### src/rtl/uart_rx_autobaud.sv
// RX pad conditioning (synchronizer + majority deglitch), bit-period measurement
// from an 0x55 sync character, and line-break detection.
module uart_rx_autobaud #(
    parameter int SYNC_STAGES  = 2,
    parameter int FILTER_LEN   = 3,
    parameter int CNT_WIDTH    = 24,
    parameter int MIN_DIV      = 4,
    parameter int IDLE_CYCLES  = 64,
    parameter int BREAK_BITS   = 11,
    parameter int BREAK_UNLOCK = 4096
) (
    input  logic                 clk_i,
    input  logic                 rst_ni,
    input  logic                 enable_i,
    input  logic                 rx_pad_i,
    output logic                 rx_o,
    output logic [CNT_WIDTH-1:0] baud_div_o,
    output logic                 baud_valid_o,
    output logic                 locked_o,
    output logic                 break_o,
    output logic                 err_o
);

    localparam int IDLE_W    = $clog2(IDLE_CYCLES + 1);
    localparam int BRK_MUL_W = CNT_WIDTH + $clog2(BREAK_BITS + 1);
    localparam int BRK_ABS_W = $clog2(BREAK_UNLOCK + 1);
    localparam int BRK_W     = (BRK_MUL_W > BRK_ABS_W) ? BRK_MUL_W : BRK_ABS_W;

    localparam logic [2:0] WAIT_IDLE = 3'd0;
    localparam logic [2:0] ARMED     = 3'd1;
    localparam logic [2:0] MEASURE   = 3'd2;
    localparam logic [2:0] STOP      = 3'd3;
    localparam logic [2:0] LOCKED    = 3'd4;

    logic [SYNC_STAGES-1:0] sync_p0;
    logic [FILTER_LEN-1:0]  filt_p1;
    logic                   rx_prev_p3;

    logic [2:0]             state;
    logic [IDLE_W-1:0]      idle_cnt;
    logic [CNT_WIDTH-1:0]   total_cnt;
    logic [CNT_WIDTH-1:0]   since_cnt;
    logic [CNT_WIDTH-1:0]   ref_len;
    logic [CNT_WIDTH-1:0]   div_q;
    logic [CNT_WIDTH-1:0]   stop_cnt;
    logic                   have_ref;
    logic [2:0]             fall_cnt;
    logic [BRK_W-1:0]       brk_cnt;

    logic                   rx_fall;
    logic                   rx_rise;
    logic                   rx_edge;
    logic [CNT_WIDTH-1:0]   total_n;
    logic [CNT_WIDTH-1:0]   since_n;
    logic [CNT_WIDTH-1:0]   stop_n;
    logic [CNT_WIDTH-1:0]   div_n;
    logic [CNT_WIDTH:0]     div_x2;
    logic                   in_window;
    logic                   reject;
    logic [BRK_W-1:0]       brk_n;
    logic [BRK_W-1:0]       brk_thr;

    function automatic logic majority(input logic [FILTER_LEN-1:0] s);
        int ones;
        ones = 0;
        for (int i = 0; i < FILTER_LEN; i++) begin
            ones += int'(s[i]);
        end
        return (ones > FILTER_LEN / 2);
    endfunction

    // Eight bit times are accumulated; divide by 8 with round-half-up.
    function automatic logic [CNT_WIDTH-1:0] round_div8(input logic [CNT_WIDTH-1:0] t);
        logic [CNT_WIDTH:0] s;
        s = {1'b0, t} + (CNT_WIDTH + 1)'(4);
        return CNT_WIDTH'(s >> 3);
    endfunction

    function automatic logic [BRK_W-1:0] sat_inc_brk(input logic [BRK_W-1:0] c);
        return (c == '1) ? c : c + BRK_W'(1);
    endfunction

    // Stage p0: pad synchronizer
    always_ff @(posedge clk_i) begin
        if (!rst_ni) begin
            sync_p0 <= '1;
        end else begin
            sync_p0 <= {sync_p0[SYNC_STAGES-2:0], rx_pad_i};
        end
    end

    // Stage p1: deglitch window; stage p2: registered majority (rx_o)
    always_ff @(posedge clk_i) begin
        if (!rst_ni) begin
            filt_p1    <= '1;
            rx_o       <= 1'b1;
            rx_prev_p3 <= 1'b1;
        end else begin
            filt_p1    <= {filt_p1[FILTER_LEN-2:0], sync_p0[SYNC_STAGES-1]};
            rx_o       <= majority(filt_p1);
            rx_prev_p3 <= rx_o;
        end
    end

    assign rx_fall   = rx_prev_p3 & ~rx_o;
    assign rx_rise   = ~rx_prev_p3 & rx_o;
    assign rx_edge   = rx_fall | rx_rise;

    assign total_n   = total_cnt + CNT_WIDTH'(1);
    assign since_n   = since_cnt + CNT_WIDTH'(1);
    assign stop_n    = stop_cnt + CNT_WIDTH'(1);
    assign div_n     = round_div8(total_n);
    assign div_x2    = {div_q, 1'b0};
    assign in_window = (since_n >= (ref_len >> 1)) && ({1'b0, since_n} <= {ref_len, 1'b0});

    // Edge 2 only establishes the reference, so its interval is never rejected.
    always_comb begin
        reject = 1'b0;
        case (state)
            MEASURE: begin
                reject = (total_n == '1)
                      || (rx_edge && have_ref && !in_window)
                      || (rx_fall && have_ref && (fall_cnt == 3'd4) && (div_n < CNT_WIDTH'(MIN_DIV)));
            end
            STOP: begin
                reject = !rx_rise && ({1'b0, stop_n} >= div_x2);
            end
            default: reject = 1'b0;
        endcase
    end

    always_ff @(posedge clk_i) begin
        if (!rst_ni) begin
            state        <= WAIT_IDLE;
            idle_cnt     <= '0;
            total_cnt    <= '0;
            since_cnt    <= '0;
            ref_len      <= '0;
            div_q        <= '0;
            stop_cnt     <= '0;
            have_ref     <= 1'b0;
            fall_cnt     <= '0;
            baud_div_o   <= '0;
            baud_valid_o <= 1'b0;
            locked_o     <= 1'b0;
            err_o        <= 1'b0;
        end else begin
            baud_valid_o <= 1'b0;
            err_o        <= 1'b0;
            if (!enable_i) begin
                state    <= WAIT_IDLE;
                idle_cnt <= '0;
                locked_o <= 1'b0;
            end else if (reject) begin
                state    <= WAIT_IDLE;
                idle_cnt <= '0;
                locked_o <= 1'b0;
                err_o    <= 1'b1;
            end else begin
                case (state)
                    WAIT_IDLE: begin
                        if (!rx_o) begin
                            idle_cnt <= '0;
                        end else if (idle_cnt == IDLE_W'(IDLE_CYCLES - 1)) begin
                            idle_cnt <= '0;
                            state    <= ARMED;
                        end else begin
                            idle_cnt <= idle_cnt + IDLE_W'(1);
                        end
                    end
                    ARMED: begin
                        if (rx_fall) begin
                            total_cnt <= '0;
                            since_cnt <= '0;
                            have_ref  <= 1'b0;
                            fall_cnt  <= 3'd1;
                            state     <= MEASURE;
                        end
                    end
                    MEASURE: begin
                        total_cnt <= total_n;
                        since_cnt <= since_n;
                        if (rx_edge) begin
                            since_cnt <= '0;
                            if (!have_ref) begin
                                ref_len  <= since_n;
                                have_ref <= 1'b1;
                            end else if (rx_fall) begin
                                if (fall_cnt == 3'd4) begin
                                    div_q    <= div_n;
                                    stop_cnt <= '0;
                                    state    <= STOP;
                                end else begin
                                    fall_cnt <= fall_cnt + 3'd1;
                                end
                            end
                        end
                    end
                    STOP: begin
                        if (rx_rise) begin
                            baud_div_o   <= div_q;
                            baud_valid_o <= 1'b1;
                            locked_o     <= 1'b1;
                            state        <= LOCKED;
                        end else begin
                            stop_cnt <= stop_n;
                        end
                    end
                    LOCKED: begin
                        state <= LOCKED;
                    end
                    default: begin
                        state <= WAIT_IDLE;
                    end
                endcase
            end
        end
    end

    // Break threshold scales with the locked bit period, else a fixed clock count.
    assign brk_thr = locked_o ? BRK_W'(BREAK_BITS) * BRK_W'(baud_div_o) : BRK_W'(BREAK_UNLOCK);
    assign brk_n   = sat_inc_brk(brk_cnt);

    always_ff @(posedge clk_i) begin
        if (!rst_ni) begin
            brk_cnt <= '0;
            break_o <= 1'b0;
        end else if (rx_o) begin
            brk_cnt <= '0;
            break_o <= 1'b0;
        end else begin
            brk_cnt <= brk_n;
            if (brk_n >= brk_thr) begin
                break_o <= 1'b1;
            end
        end
    end

endmodule

### config.mk
export PLATFORM = asap7
export DESIGN_NAME = uart_rx_autobaud
export DESIGN_NICKNAME = d
export VERILOG_FILES = /design/src/rtl/uart_rx_autobaud.sv
export SDC_FILE = /design/constraint.sdc
export NUM_CORES = 1
export LEC_CHECK = 0
export BUFFER_PORTS_ARGS = -buffer_cell BUFx2_ASAP7_75t_R
export CORE_AREA = 2.5 2.5 30.8 22.6
export CORNER = TC
export CTS_CLUSTER_SIZE = 14
export DETAILED_ROUTE_END_ITERATION = 8
export DIE_AREA = 0 0 33.3 25.1
export PLACE_DENSITY = 0.74
export SETUP_SLACK_MARGIN = 15.0
export SLEW_MARGIN = 20
export SYNTH_ARGS = -nofsm -noshare
export SYNTH_HDL_FRONTEND = slang
export SYNTH_SLANG_ARGS = --single-unit
### constraint.sdc
# times in ps, capacitances in fF
create_clock -name clk_i -period 1000 [get_ports clk_i]
set_input_delay 50 -clock clk_i [delete_from_list [all_inputs] [get_ports clk_i]]
set_output_delay 50 -clock clk_i [all_outputs]
set_load 1 [all_outputs]
After elaboration in Yosys (flattened, before gate mapping)
Cells that the tools add are included.

word-level totals
  register bits after elaboration = 193
  latch bits = 0
  RAM bits = 0
  ROM bits = 0
  bits of input ports = 4
  output and inout port bits = 29
  logic and storage cells = 125
  memories = 0

operators by class
  add/sub/neg operators = 9
  $mul = 1
  divide/modulo/power cells = 0
  order comparisons = 6
  equal/unequal tests = 18
  shift-type cells = 0
  mux-type cells = 35
  bitwise logic cells = 10
  reduce and logical (&&, ||, !) cells = 27

operators by type and width
  cell                     count
  $mux W24                 7
  $pmux W24 S2             3
  $add A24 B1 Y24 const B  3
  $ge A24 B23 Y1           2
  $mux W3                  13
  $add A28 B1 Y28 const B  1
  $eq A28 B28 Y1 const B   1
  $ge A28 B26 Y1           1
  $mux W28                 1
  $mul A4 B22 Y26 const A  1
  $mux W26                 1
  $add A24 B3 Y25 const B  1
  $le A24 B25 Y1           1
  $eq A24 B24 Y1 const B   1
  $reduce_and A8 Y1        3
  $lt A22 B3 Y1 const B    1
  $ne A2 B2 Y1 const B     10
  $pmux W3 S5              1
  $mux W7                  2
  $reduce_and A5 Y1        2
  $reduce_and A4 Y1        2
  $add A7 B1 Y7 const B    1
  $eq A7 B6 Y1 const B     1
  $logic_and A1 B1 Y1      7
  22 further kinds         39

Depth between registers and ports, before layout
Gate-level depths: netlist of the first run.

  depth in word-level cells = 10
  gate-level depth with buffers = 17
  gate-level depth less buffers = 15

Worst setup path before layout of the first run
No wires, ideal clock.

  path type = register -> register
  start = register baud_div_o[6]
  end = register break_o
  library setup time = 19.8 ps
  arrival time = 615.2 ps
  data required time = 980.2 ps
  slack = 365.0 ps
  cell stages (with the launch flop) = 15
  buffers on the path = 0
  period minus slack after synthesis = 635.0 ps
  cell sequence = DFFHQNx1 -> XNOR2x2 -> FAx1 -> OA211x2 -> OA211x2 -> AOI21x1 -> OAI21x1 -> OA211x2 -> OR3x1 -> AND3x1 -> XNOR2x2 -> AND5x1 -> AND5x1 -> OA21x2 -> OA31x2

between the ends
  longest elaborated chain between the ends = 3

RTL lines
  what                    line  source
  start, declared         17    output logic [CNT_WIDTH-1:0] baud_div_o,
  start signal, assigned  201   baud_div_o <= div_q;
  $mul A4 B22 Y26         221   assign brk_thr = locked_o ? BRK_W'(BREAK_BITS) * BRK_W'(baud_div_o) : BRK_W'(BREAK_UNLOCK);
  $mux W26                221
  $ge A28 B26 Y1          233   if (brk_n >= brk_thr) begin
  end signal, assigned    227   break_o <= 1'b0;
  end signal, assigned    230   break_o <= 1'b0;
  end signal, assigned    234   break_o <= 1'b1;
  end, declared           20    output logic break_o,

Every way passes these cells.
A chain may end at the register's enable or synchronous reset.

Final worst setup path of the first run
  start = register total_cnt[3]
  end = register baud_div_o[2]

between the ends
  longest elaborated chain between the ends = 8
  elaborated cells between the ends (all ways) = 10
  classes of those cells = add/sub: 2; order compare: 1; eq/ne: 1; mux: 1; bitwise: 1; reduce/logical: 4

RTL lines
  what                             line  source
  start, declared                  41    logic [CNT_WIDTH-1:0] total_cnt;
  start signal, assigned           181   total_cnt <= total_n;
  $add A24 B1 Y24 (*)              109   assign total_n = total_cnt + CNT_WIDTH'(1);
  $add A24 B3 Y25                  75    s = {1'b0, t} + (CNT_WIDTH + 1)'(4);
  $lt A22 B3 Y1                    123   || (rx_fall && have_ref && (fall_cnt == 3'd4) && (div_n < CNT_WIDTH'(MIN_DIV)));
  $logic_and A1 B1 Y1              123
  $logic_or A1 B1 Y1 (*)           123
  $pmux W1 S2 (*)                  119   case (state)
  $not A1 Y1 (no line) (*)         --
  $reduce_and A4 Y1 (no line) (*)  --

Every way passes the cells marked *; elsewhere a longest branch is shown, timed or not.

==> impl_metrics.ini, run 1 <==
[yosys]
synth_ff_type = DFFHQNx1
avgSynthCellArea_um2 = 0.120
synth.ff_latch_count = 193
yosysWarnings = 1
yosys.cell_types.count = 46
synthCells = 2083
synthArstFlopShare = 0
yosysSeqAreaShare = 0.225
syn_area_um2 = 250

[sta]
rsz0062_at_grt = no
skew_ps = 8.70
maxSlewHeadroom = 0.210
hold_viol = 0
whs_ps = 16.2
max_freq_mhz = 1260
period_share = 0.792
setup_viol = 0
worstMarginPinSlew_ps = 253
layout_min_cycle_time_ps = 792
setup_tns_ps = 0
drv_slew = 0

[global_route]
grt_pass1_vias = 16900
grt_usage = 0.0772
use_m2 = 0.208
grt_pass1_wl_um = 8650
top_usage_layer = M2
overflow = 0
m4_usage = 0.0191
grt_max_degree = 89
grtUsagem3 = 0.135

[detailed_routing]
ant_nets = 0
wl_per_cell_um = 2.50
wl_m4_um = 668
wl_m2_um = 2350
drtIter0Drc = 524
finalWirelength_um = 5490
drc_errors = 0
routed_via_density = 8.82
vias = 19300
routed-wl-m3_um = 2400
drtPass1Iterations = 4

[worst_setup_path]
crit_chain = OR5x1 > OA21x2 > OR5x1 > OR5x1 > XNOR2x1 > OR4x1 > OR5x1 > OA33x2 > OAI21x1 > AOI211x1 > BUFx6f > NAND2x2 > OA211x2
r2r_setup_slack_ps = 208
timing.rr.end = baud_div_o[2]
rr_startpoint = total_cnt[3]
slowest_stage = OR5x1
cp.arrival_ps = 861
worst-path-max-fanout = 50
crit_type = register to register
critPathRequiredTime_ps = 1069
endpoint_kind = register
slowest_delay_ps = 115
crit_end = baud_div_o[2]
cpMostUsedCell = OR5x1
reg2reg_depth = 13
startpoint = total_cnt[3]
cp-start-kind = register

[job]
drv_cap = 0

[power]
p_switching_w = 0.000117
swShare = 0.245
p_per_area_nw_per_um2 = 1860
internal_power_w = 0.000360
p_leak_nw = 272
finalPower_w = 0.000477
p_seq_frac = 0.482
power_frac_comb = 0.019
max-vdd-ir-drop_v = 0.00177
clockPowerShare = 0.499

[place]
dp_hpwl_um = 3990
place_area_um2 = 247
place.gp.congestion = 0.587
io_buffers = 30

[layout]
fin_nets = 2021
n_antenna_cell = 0
fin_area_um2 = 256
multiInputGateArea_um2 = 175
area_growth_pct = 2.31
final_util = 0.460
drive_gt1_frac = 0.346
final_common_cell = DFFHQNx1
fill_cells = 2634
most-common-layout-cells = 193 x DFFHQNx1, 184 x INVx1, 148 x OR3x1
seq_area_um2 = 56.3

[cts]
clk_pin_slew_ps = 16
cts_made_buffers = 17
cts_tree = built
clockBufferDepth = 2
cts-resized-gates = 0
htree_num_levels = 4
root_buffer = BUFx8
clock_latency_ps = 85
clock_sinks = 193

[floorplanning]
io_pins = 33
core_um2 = 557
die_x_um = 33.3
start_util = 0.449
row_count = 73
die_y_um = 25.1
die-area_um2 = 836

[run_status]
status = finished clean

[hold_path]
hold_path.class = primary input to register
## repair_timing
item | 4_1_cts | 5_1_grt
endpoints found under the hold margin | 1 | 0
setup buffers | 0 | 0
hold buffers | 2 | 0
setup endpoints to repair | 0 | 0
## critical path, delay by kind of cell, from the launching register on
kind / cells / cell delay (ps)
DFF: 1 / 73
and+or+nand+nor: 6 / 405
buffers and inverters: 1 / 43
xor gates and xnor gates: 1 / 34
AOI/OAI and AO/OA: 5 / 185
## flip-flops by register name (all words and copies together), names as in the netlist, 7 cells and up
register / cells
stop_cnt: 24
total_cnt: 24
ref_len: 24
idle_cnt: 7
baud_div_o: 22
brk_cnt: 28
since_cnt: 24
div_q: 22
## synth_stat cells (4+ instances only)
library cell  number  area (um2)
DFFHQNx1         193        56.3
INVx1            184        8.05
OR3x1            148        12.9
BUFx2            133        9.70
AO21x1           115        10.1
OA21x2           112        11.4
OA211x2          109        12.7
AND2x2           107        9.36
AND3x1            98        8.57
NOR2x1            97        8.49
XNOR2x2           96        15.4
NAND2x1           80        7.00
XOR2x2            64        10.3
OR2x2             60        5.25
OR4x1             60        6.12
AOI21x1           57        6.65
AND4x1            53        5.41
OAI21x1           49        5.72
AO32x1            33        3.85
MAJx2             28        3.67
OR5x1             27        3.15
AO221x1           21        3.06
NOR3x1            21        3.37
FAx1              18        3.67
AND5x1            14        1.63
OA31x2            14        3.06
AO211x2           11        2.57
AOI22x1           11        1.60
AOI211x1          10        1.75
AO22x1             8        1.05
NAND3x1            8        1.28
AO31x2             6        1.40
BUFx6f             6       0.875
BUFx3              5       0.437
OAI22x1            5       0.729
OA22x2             4       0.583
## worst min-delay path by stage
stage / depth (start not counted) / to / startpoint
finish: 2 / err_o / enable_i
global route: 2 / err_o / enable_i
CTS: 2 / err_o / enable_i
detailed placement: 1 / filt_p1[0] / sync_p0[1]
global placement: 1 / filt_p1[0] / sync_p0[1]
floorplan: 1 / filt_p1[0] / sync_p0[1]
## layer usage
metal	up-vias	part of all wire
M4	73	0.12
M6	0	0
M7	-	0
M1	7279	-
M2	10700	0.43
M3	1321	0.44
M5	0	0.013
## stage by stage
step,worst slack (ps),cells
5_1_grt,188,2195
6_report,208,2195
3_3_place_gp,249,2161
2_1_floorplan,365,2084
3_5_place_dp,240,2161
4_1_cts,229,2195
## final cells by class
| class | instances | area share |
|---|---|---|
| clock buffer | 20 | 0.0223 |
| clock inverter | 12 | 0.0103 |
| inverter | 184 | 0.0315 |
| multi-input combinational | 1560 | 0.682 |
| sequential | 193 | 0.220 |
| tap | 183 | 0.0209 |
| tie | 2 | 0.000342 |
| timing repair buffer | 41 | 0.0125 |
## cell families (layout without fill, tap and decap cells)
logic type | Yosys count | count (layout) | share of synthesized area
AOI/OAI and AO/OA | 579 | 579 | 0.275
xor gates and xnor gates | 161 | 161 | 0.103
adders and majority gates | 46 | 46 | 0.0294
buffers and inverters | 329 | 257 | 0.0767
DFF | 193 | 193 | 0.225
other | 1 | 2 | 0.000175
and+or+nand+nor | 774 | 774 | 0.291
## power groups by stage
stage	Clock (W)	Sequential [W]	Combinational, W
3_5_place_dp	0	0.000237	0.00000866
6_report	0.000238	0.000230	0.00000887
2_1_floorplan	0	0.000237	0.00000879
3_3_place_gp	0	0.000237	0.00000855
5_1_grt	0.000248	0.000229	0.00000932
4_1_cts	0.000240	0.000230	0.00000881
(Power assumes the default switching activity.)
==> run 2, diff against run 1 <==
==> constraint.sdc (replaced) <==
# times in ps, capacitances in fF
create_clock -name clk_i -period 800 [get_ports clk_i]
set_input_delay 40 -clock clk_i [delete_from_list [all_inputs] [get_ports clk_i]]
set_output_delay 40 -clock clk_i [all_outputs]
set_load 1 [all_outputs]
==> run 2 against run 1 <==
Effect of this change:
- fmax up 8.9%
- utilization up 0.25 points
- wire length down 0.38%
- power up 29%
- die area unchanged
- non-clock buffer count up 8
- first-iteration DRC count down 4.4%
- cell area up 0.54%
- critical endpoint is now stop_cnt[21]
==> impl_metrics.ini, run 2 (synthesis results as in run 1) <==
[floorplanning]
io_pins = 33
die-area_um2 = 836
core_um2 = 557
die_x_um = 33.3
start_util = 0.449
die_y_um = 25.1
row_count = 73

[detailed_routing]
finalWirelength_um = 5470
drtPass1Iterations = 4
wl_per_cell_um = 2.48
vias = 19300
ant_nets = 0
routed_via_density = 8.76
drc_errors = 0
drtIter0Drc = 501

[cts]
ctsHoldBuffers = 3
root_buffer = BUFx8
clockBufferDepth = 2
clk_pin_slew_ps = 19
htree_num_levels = 4
cts_setup_buffers = 0
cts_tree = built
clock_sinks = 193
cts_made_buffers = 17
cts-resized-gates = 0
clock_latency_ps = 86

[sta]
setup_viol = 0
period_share = 0.909
skew_ps = 10.6
whs_ps = 13.4
hold_viol = 0
layout_min_cycle_time_ps = 728
drv_slew = 0
maxSlewHeadroom = 0.343
worstMarginPinSlew_ps = 210
rsz0062_at_grt = no
setup_tns_ps = 0
max_freq_mhz = 1370

[worst_setup_path]
crit_type = register to register
worst-path-max-fanout = 31
cp.arrival_ps = 801
rr_startpoint = total_cnt[0]
endpoint_kind = register
cp-start-kind = register
reg2reg_depth = 13
critPathRequiredTime_ps = 873
timing.rr.end = stop_cnt[21]
r2r_setup_slack_ps = 72

[hold_path]
worstHoldStart = rx_pad_i
min_to = sync_p0[0]
hold_depth = 4
hold_path.class = primary input to register

[global_route]
grtUsagem3 = 0.135
grt_max_degree = 102
grt_usage = 0.0757
overflow = 0
m4_usage = 0.0167
top_usage_layer = M2
grt_pass1_wl_um = 8560
grt_pass1_vias = 16700
use_m2 = 0.208

[power]
p_per_area_nw_per_um2 = 2390
p_leak_nw = 275
max-vdd-ir-drop_v = 0.00227

[job]
drv_cap = 0

[layout]
largest_register = brk_cnt
largest_register_ffs = 28
fill_cells = 2686
drive_gt1_frac = 0.349
most-common-layout-cells = 193 x DFFHQNx1, 184 x INVx1, 148 x OR3x1
n_antenna_cell = 0
area_growth_pct = 2.87
fin_nets = 2029
final_common_cell = DFFHQNx1

[place]
io_buffers = 30
place.gp.congestion = 0.596
dp_hpwl_um = 4070

[run_status]
status = finished clean
[run 2: cell count changes in the layout (fill, tap and decap cells not counted)]
cell | before | now
INVx6 | 0 | 1
BUFx6f | 1 | 3
CKINVDCx5p33 | 3 | 4
BUFx24 | 0 | 2
BUFx10 | 1 | 0
BUFx4f | 1 | 0
CKINVDCx8 | 0 | 1
BUFx3 | 9 | 14
CKINVDCx6p67 | 3 | 1
INVx8 | 1 | 2
INVx5 | 4 | 3
[run 2: critical path, cell delays in order (launching register included)]
cell and delay (ps):
DFFHQNx1 74, OR5x1 86, OA21x2 46, OR5x1 57, OR5x1 77, XNOR2x1 34
OR4x1 39, OR5x1 46, OA33x2 47, OAI21x1 19, AOI211x1 39, BUFx6f 52
AND2x2 46, AO32x1 41
[run 2: worst max-delay path by stage]
stage	from	endpoint	cells after the start
floorplan	baud_div_o[6]	break_o	14
detailed placement	total_cnt[3]	stop_cnt[17]	13
global route	total_cnt[3]	stop_cnt[21]	13
CTS	total_cnt[3]	stop_cnt[17]	13
global placement	total_cnt[3]	since_cnt[1]	13
finish	total_cnt[0]	stop_cnt[21]	13
[run 2: layout make-up]
cell class              instances  area [um2]  share of cell area
clock inverters                13        2.74              0.0107
clock buffers                  19        6.18              0.0240
flip-flops and latches        193        56.3               0.219
well taps                     183        5.34              0.0207
multi-input cells            1560         175               0.679
tie cells                       2      0.0875            0.000340
inverters                     184        8.05              0.0313
repair buffers                 49        3.99              0.0155
[run 2: stage by stage]
| stage | worst slack, ps | cells | util | cell area [um2] | total power (W) |
|---|---|---|---|---|---|
| 6_report | 72.5 | 2203 | 0.462 | 257 | 0.000616 |
| 5_1_grt | 53.1 | 2203 | 0.462 | 257 | 0.000627 |
| 4_1_cts | 76.1 | 2203 | 0.462 | 257 | 0.000619 |
| 3_5_place_dp | 84.7 | 2168 | 0.446 | 248 | 0.000308 |
| 3_3_place_gp | 97.1 | 2168 | 0.446 | 248 | 0.000307 |
| 2_1_floorplan | 165 | 2084 | - | 250 | 0.000307 |
[run 2: layer usage]
layer	routed length, um	vias to the layer above
M7	0	-
M6	0	0
M4	674	49
M5	40	0
M3	2430	1300
M1	-	7296
M2	2330	10700
[run 2: power by group]
group	internal (W)	total [W]	leakage [nW]	switching (W)
combinational	0.00000203	0.0000113	221	0.00000907
sequential	0.000286	0.000287	42.2	0.000000328
clock	0.000178	0.000318	11.8	0.000140
total	0.000466	0.000616	275	0.000149
